### src/rtl/easyaxi_ost_pkg.sv
// Shared slot-state encodings and width helpers for the outstanding-slot allocator.
package easyaxi_ost_pkg;

    typedef enum logic [1:0] {
        SlotFree   = 2'b00,
        SlotActive = 2'b01,
        SlotResp   = 2'b10
    } slot_state_e;

    function automatic int unsigned ptr_width(int unsigned depth);
        return $clog2(depth);
    endfunction

    function automatic int unsigned cnt_width(int unsigned depth);
        return $clog2(depth) + 1;
    endfunction

endpackage

### src/rtl/easyaxi_prio_enc.sv
// Lowest-set-bit finder: returns the index of the lowest set request bit and a found flag.
module easyaxi_prio_enc #(
    parameter int unsigned WIDTH = 16
) (
    input  logic [WIDTH-1:0]         req_i,
    output logic [$clog2(WIDTH)-1:0] idx_o,
    output logic                     found_o
);

    localparam int unsigned IdxW = $clog2(WIDTH);

    always_comb begin
        idx_o   = '0;
        found_o = 1'b0;
        // Scan downwards so the lowest set bit is the last one written.
        for (int i = WIDTH - 1; i >= 0; i--) begin
            if (req_i[i]) begin
                idx_o   = IdxW'(i);
                found_o = 1'b1;
            end
        end
    end

endmodule

### src/rtl/easyaxi_ost_alloc.sv
// Outstanding-slot allocator: grants the lowest free slot, stores its ID, frees it on the last beat.
// Optional EASYAXI_OST_CHK_EN adds a sticky ost_err_o for FREE-slot responses and overflow attempts.
module easyaxi_ost_alloc
    import easyaxi_ost_pkg::*;
#(
    parameter int unsigned OST_DEPTH = 16,
    parameter int unsigned ID_WIDTH  = 4
) (
    input  logic                            clk_i,
    input  logic                            rst_ni,
    input  logic                            alloc_req_i,
    input  logic [ID_WIDTH-1:0]             alloc_id_i,
    output logic                            alloc_gnt_o,
    output logic [ptr_width(OST_DEPTH)-1:0] alloc_ptr_o,
    input  logic                            resp_i,
    input  logic [ptr_width(OST_DEPTH)-1:0] resp_ptr_i,
    input  logic                            resp_last_i,
    output logic [ID_WIDTH-1:0]             resp_id_o,
    output logic [OST_DEPTH-1:0]            slot_busy_o,
    output logic [OST_DEPTH-1:0]            slot_inresp_o,
    output logic [cnt_width(OST_DEPTH)-1:0] ost_cnt_o,
    output logic                            ost_full_o,
    output logic                            ost_empty_o
`ifdef EASYAXI_OST_CHK_EN
    ,
    output logic                            ost_err_o
`endif
);

    localparam int unsigned PtrW = ptr_width(OST_DEPTH);
    localparam int unsigned CntW = cnt_width(OST_DEPTH);

    slot_state_e               state_q [OST_DEPTH];
    slot_state_e               state_d [OST_DEPTH];
    logic        [ID_WIDTH-1:0] id_q   [OST_DEPTH];
    logic        [ID_WIDTH-1:0] id_d   [OST_DEPTH];
    logic        [CntW-1:0]     cnt_q, cnt_d;

    logic [PtrW-1:0] free_idx;
    logic            free_found;
    logic            cnt_inc, cnt_dec;
    logic            resp_to_free;

    always_comb begin
        for (int i = 0; i < OST_DEPTH; i++) begin
            slot_busy_o[i]   = (state_q[i] != SlotFree);
            slot_inresp_o[i] = (state_q[i] == SlotResp);
        end
    end

    easyaxi_prio_enc #(
        .WIDTH (OST_DEPTH)
    ) u_prio_enc (
        .req_i   (~slot_busy_o),
        .idx_o   (free_idx),
        .found_o (free_found)
    );

    // A slot freed this cycle is still busy here, so it cannot be re-granted until next cycle.
    assign ost_full_o  = ~free_found;
    assign alloc_gnt_o = alloc_req_i & free_found;
    assign alloc_ptr_o = free_found ? free_idx : '0;
    assign ost_empty_o = (cnt_q == '0);
    assign ost_cnt_o   = cnt_q;
    assign resp_id_o   = id_q[resp_ptr_i];

    assign resp_to_free = resp_i & (state_q[resp_ptr_i] == SlotFree);
    assign cnt_inc      = alloc_gnt_o;
    assign cnt_dec      = resp_i & resp_last_i & ~resp_to_free;

    always_comb begin
        for (int i = 0; i < OST_DEPTH; i++) begin
            state_d[i] = state_q[i];
            id_d[i]    = id_q[i];
            unique case (state_q[i])
                SlotFree: begin
                    if (alloc_gnt_o && (alloc_ptr_o == PtrW'(i))) begin
                        state_d[i] = SlotActive;
                        id_d[i]    = alloc_id_i;
                    end
                end
                SlotActive, SlotResp: begin
                    if (resp_i && (resp_ptr_i == PtrW'(i))) begin
                        state_d[i] = resp_last_i ? SlotFree : SlotResp;
                    end
                end
                default: state_d[i] = SlotFree;
            endcase
        end
    end

    always_comb begin
        cnt_d = cnt_q;
        if (cnt_inc && !cnt_dec) begin
            cnt_d = cnt_q + CntW'(1);
        end else if (cnt_dec && !cnt_inc) begin
            cnt_d = cnt_q - CntW'(1);
        end
    end

    always_ff @(posedge clk_i or negedge rst_ni) begin
        if (!rst_ni) begin
            for (int i = 0; i < OST_DEPTH; i++) begin
                state_q[i] <= SlotFree;
                id_q[i]    <= '0;
            end
            cnt_q <= '0;
        end else begin
            for (int i = 0; i < OST_DEPTH; i++) begin
                state_q[i] <= state_d[i];
                id_q[i]    <= id_d[i];
            end
            cnt_q <= cnt_d;
        end
    end

`ifdef EASYAXI_OST_CHK_EN
    logic err_q, err_d;

    assign err_d     = err_q | resp_to_free | (alloc_req_i & ost_full_o);
    assign ost_err_o = err_q;

    always_ff @(posedge clk_i or negedge rst_ni) begin
        if (!rst_ni) begin
            err_q <= 1'b0;
        end else begin
            err_q <= err_d;
        end
    end
`endif

endmodule

### config.mk
export PLATFORM = ihp-sg13g2
export DESIGN_NAME = easyaxi_ost_alloc
export DESIGN_NICKNAME = d
export VERILOG_FILES = /design/src/rtl/easyaxi_ost_pkg.sv /design/src/rtl/easyaxi_prio_enc.sv /design/src/rtl/easyaxi_ost_alloc.sv
export SDC_FILE = /design/constraint.sdc
export NUM_CORES = 1
export LEC_CHECK = 0
export BUFFER_PORTS_ARGS = -buffer_cell sg13g2_buf_2
export CORE_ASPECT_RATIO = 0.75
export CORE_MARGIN = 30
export CORE_UTILIZATION = 45
export CTS_BUF_LIST = sg13g2_buf_4 sg13g2_buf_8 sg13g2_buf_16
export DETAILED_ROUTE_END_ITERATION = 8
export PLACE_DENSITY_LB_ADDON = 0.2
export SLEW_MARGIN = 0
export SYNTH_ARGS = -nofsm -noshare
export SYNTH_HDL_FRONTEND = slang
export SYNTH_HIERARCHICAL = 1
export SYNTH_SLANG_ARGS = --single-unit
### constraint.sdc
create_clock -name clk_i -period 1.82 [get_ports clk_i]
set_input_delay 0.364 -clock clk_i [delete_from_list [all_inputs] [get_ports clk_i]]
set_output_delay 0.364 -clock clk_i [all_outputs]
set_load 0.01 [all_outputs]
* Word level (Yosys, flattened, before mapping)
Index checks and enable logic that the tools add are counted.
Word-level totals: register bits after elaboration 101, bits of input ports 13, output and inout bits 48, logic and storage cells 349
Cells by class: $add $sub $neg 2, magnitude comparators 1, eq/ne operators 94, muxes and demuxes 90, bitwise operators 8, reductions and logical operators 121
Operator list (number):
- $mux 4 | 19
- $mux 2 | 35
- $eq 4x4->1 const B | 16
- $ne 2x2->1 const B | 32
- $pmux 2 s2 | 16
- $reduce_and 2->1 | 32
- $logic_and 1x1->1 | 34
- $logic_not 2->1 | 17
- $reduce_bool 2->1 | 17
- $eq 2x1->1 const B | 16
- $eq 2x2->1 const B | 16
- $eq 4x3->1 const B | 8
- $reduce_or 2->1 | 16
- $bmux 4 s4 | 1
- $eq 4x2->1 const B | 4
- $mux 1 | 16
- $not 16->16 | 1
- $mux 5 | 2
- $bmux 2 s4 | 1
- $eq 4x1->1 const B | 2
- $logic_not 4->1 | 2
- $add 5x1->5 const B | 1
- $ge 5x5->1 const B | 1
- $logic_not 5->1 | 1
- 5 further kinds | 10

* Longest topological paths before layout
Gate-level depths: netlist (run 1).
depth in word-level cells 23, depth in mapped cells 14, mapped depth without buffers 12

* Cells and area by module
The synthesis (run 1) kept the hierarchy.
By module, submodules not included:
- easyaxi_ost_alloc | instances 1, cells each 479, area an instance 9699.6 µm², sequential area each 4947.9 µm²
- easyaxi_prio_enc | instances 1, cells each 35, area an instance 342.9 µm², sequential area each 0.0 µm²

* Worst setup path before layout (run 1)
No wires, ideal clock.
path kind reg-to-reg, start register state_q[7] (netlist bit), end register id_q[52] (netlist bit), library setup time 0.122 ns, data arrival time 1.538 ns, data required time 1.698 ns, slack 0.160 ns, stages on the path, launching flop included 14, buffers on the path 2, period minus slack after synthesis 1.660 ns, path through dfrbpq_1 or2_1 buf_1 inv_1 or2_1 nor2b_2 nand3_1 or2_1 and2_2 buf_8 nor2b_2 nand2_2 nor4_2 mux2_1
Between the ends: elaborated cells on any way between the ends 33, those cells by class eq/ne: 1; mux: 27; bitwise: 2; reduce/logical: 3
RTL lines:
- start, declared | line easyaxi_ost_alloc.sv:33 | slot_state_e state_q [OST_DEPTH];
- start signal, assigned by index | line easyaxi_ost_alloc.sv:104 | state_q[i] <= SlotFree;
- start signal, assigned by index | line easyaxi_ost_alloc.sv:110 | state_q[i] <= state_d[i];
- $reduce_bool 2->1 | line easyaxi_ost_alloc.sv:46 | slot_busy_o[i] = (state_q[i] != SlotFree);
- named net slot_busy_o[12] | line easyaxi_ost_alloc.sv:19 | output logic [OST_DEPTH-1:0] slot_busy_o,
- $not 16->16 | line easyaxi_ost_alloc.sv:54 | .req_i (~slot_busy_o),
- $mux 1 (13 in a row) | line easyaxi_prio_enc.sv:17 | if (req_i[i]) begin
- named net free_found | line easyaxi_ost_alloc.sv:40 | logic free_found;
- $and 1x1->1 | line easyaxi_ost_alloc.sv:61 | assign alloc_gnt_o = alloc_req_i & free_found;
- named net alloc_gnt_o | line easyaxi_ost_alloc.sv:13 | output logic alloc_gnt_o,
- $logic_and 1x1->1 | line easyaxi_ost_alloc.sv:77 | if (alloc_gnt_o && (alloc_ptr_o == PtrW'(i))) begin
- $reduce_and 2->1 (no source line)
- end signal, assigned by index | line easyaxi_ost_alloc.sv:111 | id_q[i] <= id_d[i];
- end, declared | line easyaxi_ost_alloc.sv:35 | logic [ID_WIDTH-1:0] id_q [OST_DEPTH];
The timed path passes the listed nets, and every way through them passes these cells. A chain may end at the register's enable or synchronous reset.

* Worst setup path after layout (run 1)
start register state_q[1] (netlist bit), end register state_q[1] (netlist bit)
Between the ends: longest elaborated chain between the ends 23, elaborated cells on any way between the ends 46, those cells by class eq/ne: 5; mux: 34; bitwise: 2; reduce/logical: 5
Ends and longest elaborated chain:
- $reduce_bool 2->1 | line easyaxi_ost_alloc.sv:46
- $not 16->16 | line easyaxi_ost_alloc.sv:54
- $mux 4 / $mux 1 (equally long branches) (16 in a row) | line easyaxi_prio_enc.sv:17
- $mux 4 | line easyaxi_ost_alloc.sv:62 | assign alloc_ptr_o = free_found ? free_idx : '0;
- $eq 4x4->1 | line easyaxi_ost_alloc.sv:77
- $logic_and 1x1->1 | line easyaxi_ost_alloc.sv:77
- $ne 2x2->1 (no source line)
- $reduce_and 2->1 (no source line)
Parallel ways exist; a longest one is shown, timed or not.

==> flow_summary.yaml, run 1 <==
clock_network:
  insertion_delay_ns: 0.31
  cts_tree: "done"
  cts.sinks: 101
  hold_buffers: 0
  clockRootBuffer: "buf_8"
  cts-buffers-inserted: 17
  ctsHtreeMaxLevel: 4
  clk_pin_slew_worst_paths_ns: 0.03
  cts_max_path_buffers: 2
logic_synthesis:
  synth_area_per_cell_um2: 19.5
  ys_seq_elements: 101
  syn_inst: 514
  ys_warn_count: 4
  synth_largest_area_cell: "dfrbpq_1"
  synth_area_mm2: 0.0100
  synth_cell_type_count: 37
  synth_nets: 527
  synthTopCellsByArea: "dfrbpq_1, mux2_1, mux4_1, o21ai_1, nand2b_1"
  ys.flop_type: "dfrbpq_1"
  yosysTopAreaCellShare_pct: 49.3
  synth-seq-area-share_pct: 49.3
placement:
  io_buffers: 60
  place_hpwl_mm: 16.1
  placed_cell_area_mm2: 0.0107
  place.gp.congestion: 0.512
route:
  wl_per_cell_um: 30.8
  routed_wl_mm: 22.0
  via_per_inst: 6.09
  ant_nets: 0
  first_iter_violations: 218
  num_vias: 4340
  drtPass1Iterations: 4
  drc: 0
setup_path:
  endpoint: "state_q[1]"
  worstReg2RegEnd: "state_q[1]"
  crit_fanout: 3
  worstSetupStartpoint: "state_q[1]"
  worstPathRequired_ns: 2.01
  cp.arrival_ns: 2.04
  start_kind: "register"
  endpoint_kind: "register"
  r2r-start: "state_q[1]"
  rr_worst_depth: 22
  critPathKind: "reg2reg"
  regToRegSetupSlack_ns: -0.03
layout:
  layout_common_cells: "buf_1, dfrbpq_1, mux2_1"
  fill_cells: 1140
  fin_util_pct: 56.7
  fin_nets: 717
  layout-drive-gt1-share_pct: 23.3
  syn_to_final_growth_pct: 24.6
  n_antenna_cell: 0
  fin_area_mm2: 0.0125
  layout_commonest_cell: "buf_1"
timing:
  drv_slew: 0
  finalHoldViolCount: 0
  fin_hold_ws_ns: 0.291
  setup_viol: 5
  grt_setup_unrepaired: "true"
  slew_headroom_pct: 90.4
  max_slew.worst_pin.slew_ns: 0.240
  min_period_ns: 1.85
  worst_slack_ns: -0.0347
  period_share_pct: 102
  fmax_mhz: 539
  fin_skew_ns: 0.00833
  drv_fanout: 1
hold_path:
  hold_class: "reg2reg"
grt:
  first_global_vias: 4469
  grt_max_degree: 17
  grt_overflow: 0
  grt_pass1_wl_mm: 32.3
  gr-usage-all-layers_pct: 6.48
  grt_antenna_before_repair: 0
die:
  io-pin-count: 61
  tap_cells: 0
  fp.dieW_um: 233
  rows: 34
  die_h_um: 189
  coreArea_mm2: 0.0221
  die_area_mm2: 0.0440
  initial_core_util_pct: 45.5
outcome:
  status: "complete, but fails checks"
  violations: "max-fanout violations, negative setup slack"
run:
  cap_violations: 0
power_and_ir_drop:
  cellPowerDensity_mw_per_mm2: 618
  ir_drop_uv: 12500
  p_leak_nw: 693
## routing by layer
layer / wire [um] / share of wire (%) / up-vias / track usage [%]
Metal4: 551 / 2.5 / 0 / 0.0986
Metal5: 0 / 0 / - / 0
Metal2: 10900 / 49 / 1995 / 14.4
Metal3: 10600 / 48 / 105 / 11.7
Metal1: - / - / 2240 / -
## sequential cells by signal (all words and copies together) (netlist names)
name	flops
id_q	64
state_q	32
ost_cnt_o	5
## how the worst min path moves through the flow
stage	depth (start not counted)	startpoint	end
floorplan	2	state_q[19]	state_q[19]
global placement	1	ost_cnt_o[4]	ost_cnt_o[4]
detailed placement	1	ost_cnt_o[4]	ost_cnt_o[4]
CTS	2	alloc_id_i[0]	id_q[0]
global route	2	alloc_id_i[3]	id_q[31]
finish	1	ost_cnt_o[4]	ost_cnt_o[4]
## cell usage after synthesis (3+ instances only)
cell type,n
o21ai_1,36
inv_1,37
nor3_2,12
dfrbpq_1,101
buf_8,6
nand2_1,20
nor4_1,9
a21oi_1,12
mux2_1,69
nand3_1,3
nor2b_1,16
nand3b_1,3
mux4_1,20
inv_2,7
nor2_1,30
nor2_2,3
buf_2,15
nand2b_1,26
and2_1,7
or2_1,17
a221oi_1,4
nor2b_2,4
buf_4,4
xnor2_1,4
nor4_2,5
a22oi_1,6
nor3_1,5
buf_1,19
## area by class of cell
| cell class | instances | area, um^2 | area share (%) |
|---|---|---|---|
| Clock inverter | 11 | 59.9 | 0.478 |
| Timing Repair Buffer | 215 | 2080 | 16.6 |
| Clock buffer | 17 | 749 | 5.99 |
| Inverter | 44 | 259 | 2.07 |
| Sequential cell | 101 | 4960 | 39.6 |
| Multi-Input combinational cell | 325 | 4410 | 35.2 |
## what timing repair did
action,in CTS,in global routing
endpoints found under the setup margin,38,89
pin swaps,13,17
resized for setup,9,40
gates cloned,0,0
setup buffers,27,62
## report_power, final
part | total, W | internal [W] | switching [W]
Combinational | 0.00181 | 0.000943 | 0.000871
Sequential | 0.00389 | 0.00369 | 0.000206
Clock | 0.00202 | 0.00134 | 0.000689
Total | 0.00773 | 0.00597 | 0.00177
## through the flow
stage / cells / TNS, ns / setup WS (ns) / power [W]
floorplan: 514 / 0 / 0.160 / 0.00494
global placement: 600 / -0.114 / -0.0220 / 0.00545
detailed placement: 600 / -0.491 / -0.0651 / 0.00548
CTS: 655 / -0.0792 / -0.0324 / 0.00759
global route: 713 / -3.87 / -0.167 / 0.00805
finish: 713 / -0.0801 / -0.0347 / 0.00773
## kinds of logic (layout without fill, tap and decap cells)
family | Yosys count | count (layout) | synth area share (%)
flops | 101 | 101 | 49.3
simple gates | 169 | 169 | 16.6
xor+xnor | 6 | 6 | 0.867
compound gates | 61 | 61 | 5.96
mux | 89 | 89 | 20.1
buf+inv | 88 | 287 | 7.23
## critical path, cell delays in order, from the launching register on
cell      delay, ns
dfrbpq_1       0.18
buf_1          0.07
buf_1          0.06
buf_1          0.07
buf_1          0.07
buf_1          0.07
buf_1          0.07
buf_1          0.06
buf_1          0.06
buf_1          0.07
buf_1          0.06
buf_1          0.06
buf_1          0.06
buf_1          0.06
buf_1          0.06
buf_1          0.06
buf_1          0.07
buf_1          0.07
buf_1          0.06
buf_1          0.06
nand2b_2       0.11
nor4_2         0.10
a21o_1         0.10
Power figures use the tool's default switching activity.
==> run 2, diff against run 1 <==
- SYNTH_HIERARCHICAL: 1 -> not set
==> flow_summary.yaml, run 2 <==
die:
  coreArea_mm2: 0.0212
  rows: 33
  initial_core_util_pct: 46.3
  die_area_mm2: 0.0433
  fp.dieW_um: 231
  tap_cells: 0
  io-pin-count: 61
  die_h_um: 188
layout:
  fin_nets: 610
  syn_to_final_growth_pct: 15.7
  n_antenna_cell: 0
  largest_register_ffs: 64
  layout_commonest_cell: "dfrbpq_1"
  layout_common_cells: "dfrbpq_1, buf_2, mux2_1"
  layout-drive-gt1-share_pct: 20.0
  top_register: "id_q"
route:
  wl_per_cell_um: 34.1
  routed_wl_mm: 20.7
  first_iter_violations: 195
  via_per_inst: 6.54
  ant_nets: 0
  drc: 0
  num_vias: 3966
  drtPass1Iterations: 4
logic_synthesis:
  synth_nets: 514
  synth_largest_area_cell: "dfrbpq_1"
  synth_area_mm2: 0.00982
  synth-simple-area-share_pct: 16.7
  ys_top_cells_by_count: "dfrbpq_1, mux2_1, nor2_1"
  syn_inst: 501
  synth_compound_area_share_pct: 5.67
  synth_comb_area_leader: "multiplexers"
  synthTopCellsByArea: "dfrbpq_1, mux2_1, mux4_1, nor2_1, nand2_1"
  ys.flop_type: "dfrbpq_1"
  synth-seq-area-share_pct: 50.4
  yosysTopAreaCellShare_pct: 50.4
  ys_seq_elements: 101
  synth-xor-area-share_pct: 0.887
  synth_most_common_cell: "dfrbpq_1"
  synth_cell_type_count: 36
  synth_area_per_cell_um2: 19.6
  muxShareOfSynthArea_pct: 21.3
  ys_warn_count: 1
clock_network:
  insertion_delay_ns: 0.30
  cts-buffers-inserted: 17
  ctsHtreeMaxLevel: 4
  cts_tree: "done"
  cts_max_path_buffers: 2
  clockRootBuffer: "buf_8"
  hold_buffers: 0
  cts.sinks: 101
  clk_pin_slew_worst_paths_ns: 0.03
timing:
  max_slew.worst_pin.slew_ns: 0.430
  drv_slew: 0
  min_period_ns: 1.74
  setup_tns_ns: 0
  drv_fanout: 1
  fmax_mhz: 576
  setup_viol: 0
  slew_headroom_pct: 82.8
  period_share_pct: 95.5
  grt_setup_unrepaired: "true"
  finalHoldViolCount: 0
  fin_skew_ns: 0.00679
setup_path:
  crit_chain: "nor2_2 -> nor4_2 -> nand4_1 -> buf_2 -> nand2_2 -> inv_1 -> buf_2"
  worstPathRequired_ns: 1.46
  start_kind: "register"
  critPathKind: "reg2out"
  endpoint_kind: "output port"
  crit_fanout: 6
  slowest_delay_ns: 0.27
  crit_slowest_cell: "nor4_2"
  cp.arrival_ns: 1.37
  cp_common_cell: "buf_2"
power_and_ir_drop:
  finalPower_w: 0.00832
  ir_drop_uv: 10300
  cellPowerDensity_mw_per_mm2: 732
  p_leak_nw: 691
grt:
  first_global_vias: 4355
  grt_antenna_before_repair: 0
  grt_overflow: 0
  gr-usage-all-layers_pct: 6.40
  grt_pass1_wl_mm: 31.5
  grt_max_degree: 17
placement:
  io_buffers: 60
  place_hpwl_mm: 16.3
  place.gp.congestion: 0.497
outcome:
  violations: "max-fanout violations"
  status: "complete, but fails checks"
hold_path:
  hold_class: "in2reg"
run:
  cap_violations: 0
-- run 2: cell types whose count changed after synthesis, sizes merged, moves of 8 or more --
cell and change:
buf -10, nand2 +14, nor2 +22, nand2b -9
o21ai -16, inv -8, nor4 -8
-- run 2: routing by layer --
| metal | wire, um | vias up | GRT usage [%] |
|---|---|---|---|
| Metal5 | 2 | - | 0 |
| Metal2 | 9800 | 1844 | 13.9 |
| Metal4 | 357 | 2 | 0 |
| Metal1 | - | 2036 | - |
| Metal3 | 10500 | 84 | 11.9 |
-- run 2: per-stage QoR --
step	hold slack (ns)	util, %	instance area, um^2	setup WS [ns]	cells
6_report	0.268	53.6	11400	0.0825	606
5_1_grt	0.235	53.6	11400	-0.0291	606
4_1_cts	0.247	53.3	11300	0.00222	602
3_5_place_dp	0.277	49.5	10500	0.116	574
3_3_place_gp	0.267	49.5	10500	0.153	574
2_1_floorplan	0.250	-	9820	0.0388	501
-- run 2: final timing paths --
kind	start	end	slack, ns	cells after the start
min in group asynchronous	rst_ni	state_q[4]	0.48	2
min reg2reg	state_q[13]	state_q[12]	0.29	1
min	alloc_id_i[3]	id_q[51]	0.27	2
max in group asynchronous	rst_ni	id_q[56]	0.97	4
max reg2reg	state_q[1]	id_q[22]	0.11	10
max	state_q[26]	alloc_gnt_o	0.08	7
-- run 2: where the power goes --
| part | switching, W | internal (W) |
|---|---|---|
| Clock | 0.000666 | 0.00133 |
| Sequential | 0.000319 | 0.00402 |
| Combinational | 0.000979 | 0.00100 |
-- run 2: layout make-up --
cell class | count | area (um^2)
Clock inverter | 11 | 59.9
Sequential cell | 101 | 4950
Clock buffer | 17 | 749
Timing Repair Buffer | 111 | 1010
Multi-Input combinational cell | 330 | 4390
Inverter | 36 | 205
Fill cell | 1139 | 9830
-- run 2: logic make-up (layout without fill, tap and decap cells) --
| family | Yosys count | count (layout) |
|---|---|---|
| compound gates | 53 | 53 |
| buf+inv | 70 | 175 |
| simple gates | 182 | 182 |
| flops | 101 | 101 |
| mux | 89 | 89 |
| xor+xnor | 6 | 6 |
-- run 2: worst max-delay path, delay by kind of cell, from the launching register on --
kind | cells | cell delay [ns]
flops | 1 | 0.22
buf+inv | 3 | 0.25
simple gates | 4 | 0.60
-- run 2: what timing repair did --
item | CTS | global route
endpoints found under the setup margin | 1 | 7
resized for setup | 0 | 6
pin swaps | 2 | 3
setup buffers | 0 | 4
==> run 3, diff against run 2 <==
- clock period: 1.82 -> 2.2 ns (I/O delays scaled with it)
==> flow_summary.yaml, run 3 (synthesis gave the netlist of run 2 again) <==
die:
  io-pin-count: 61
  die_h_um: 188
  die_area_mm2: 0.0433
  tap_cells: 0
  rows: 33
  coreArea_mm2: 0.0212
  initial_core_util_pct: 46.3
  fp.dieW_um: 231
grt:
  grt_max_degree: 17
  first_global_vias: 4247
  gr-usage-all-layers_pct: 6.45
  grt_antenna_before_repair: 0
  grt_overflow: 0
  grt_pass1_wl_mm: 31.5
power_and_ir_drop:
  p_leak_nw: 695
  cellPowerDensity_mw_per_mm2: 614
  finalPower_w: 0.00688
  ir_drop_uv: 4790
placement:
  place_hpwl_mm: 16.7
  io_buffers: 60
  place.gp.congestion: 0.496
layout:
  fin_nets: 603
  n_antenna_cell: 0
  top_register: "id_q"
  layout_common_cells: "dfrbpq_1, mux2_1, buf_2"
  layout_commonest_cell: "dfrbpq_1"
  syn_to_final_growth_pct: 14.1
  largest_register_ffs: 64
  fill_cells: 1157
  layout-drive-gt1-share_pct: 17.7
clock_network:
  postCtsResizedCells: 0
  insertion_delay_ns: 0.31
  cts-buffers-inserted: 17
  cts_max_path_buffers: 2
  cts_tree: "done"
  clk_pin_slew_worst_paths_ns: 0.03
  clockRootBuffer: "buf_8"
  hold_buffers: 0
  postCtsSetupBuffers: 0
  ctsHtreeMaxLevel: 4
  cts.sinks: 101
timing:
  setup_viol: 0
  fin_skew_ns: 0.0127
  min_period_ns: 1.94
  max_slew.worst_pin.slew_ns: 0.624
  period_share_pct: 88.3
  grt_setup_unrepaired: "false"
  drv_slew: 0
  drv_fanout: 1
  finalHoldViolCount: 0
  setup_tns_ns: 0
  slew_headroom_pct: 75.1
  fmax_mhz: 515
route:
  routed_wl_mm: 21.0
  num_vias: 3980
  via_per_inst: 6.64
  ant_nets: 0
  wl_metal4_um: 433
  drtPass1Iterations: 4
  first_iter_violations: 203
  wl_per_cell_um: 35.0
  drc: 0
  wl_metal3_mm: 10.5
  metal2Wirelength_mm: 10.1
run:
  cap_violations: 0
setup_path:
  crit_chain: "nor2_2 -> nor4_2 -> nand4_1 -> nand2_1 -> inv_1 -> buf_2"
  critPathKind: "reg2out"
  slowest_delay_ns: 0.27
  cp.buffers_inverters: 2
  start_kind: "register"
  crit_slowest_cell: "nor4_2"
  crit_fanout: 6
  timing.critical_path.max_delay_family: "simple AND/OR/NAND/NOR gates"
  endpoint_kind: "output port"
  worstPathRequired_ns: 1.76
  cp.arrival_ns: 1.50
hold_path:
  hold_class: "reg2reg"
outcome:
  violations: "max-fanout violations"
  status: "complete, but fails checks"
run 3: changes by cell type in the layout (fill, tap and decap cells not counted), sizes merged:
cell  previous run  this run
buf            128       121
run 3: per-layer routing:
layer / track usage (%) / vias up / share of wire [%]
Metal1: - / 2017 / -
Metal2: 14.6 / 1887 / 48
Metal3: 11.4 / 76 / 50
Metal4: 0.0992 / 0 / 2.1
Metal5: 0 / - / 0
run 3: cell type report:
type | instances | area [um^2] | share of cell area (%)
clock buffers | 17 | 749 | 6.69
clock inverters | 11 | 59.9 | 0.534
flip-flops and latches | 101 | 4950 | 44.2
repair buffers | 104 | 871 | 7.77
multi-input cells | 330 | 4370 | 39.0
inverters | 36 | 203 | 1.81
run 3: metrics by stage:
step | instances | hold WS [ns] | setup WS [ns] | cell area, um^2 | utilization, %
after floorplan | 501 | 0.250 | 0.267 | 9820 | -
after global placement | 571 | 0.263 | 0.333 | 10400 | 49.0
after detailed placement | 571 | 0.278 | 0.297 | 10400 | 49.0
after CTS | 599 | 0.287 | 0.280 | 11200 | 52.9
after global routing | 599 | 0.307 | 0.120 | 11200 | 52.9
final | 599 | 0.285 | 0.258 | 11200 | 52.9
run 3: path summary, 6_finish.rpt:
check	slack [ns]	cells after the start	startpoint	end
min	0.28	1	state_q[13]	state_q[12]
min reg2reg	0.28	1	state_q[13]	state_q[12]
max	0.26	6	state_q[26]	alloc_gnt_o
max in group asynchronous	1.17	4	rst_ni	id_q[38]
min in group asynchronous	0.39	1	rst_ni	state_q[31]
max reg2reg	0.49	7	state_q[2]	id_q[21]
run 3: report_power, final:
part           switching (W)  internal, W
clock               0.000546      0.00110
combinational       0.000816     0.000814
sequential          0.000273      0.00332
total                0.00164      0.00524
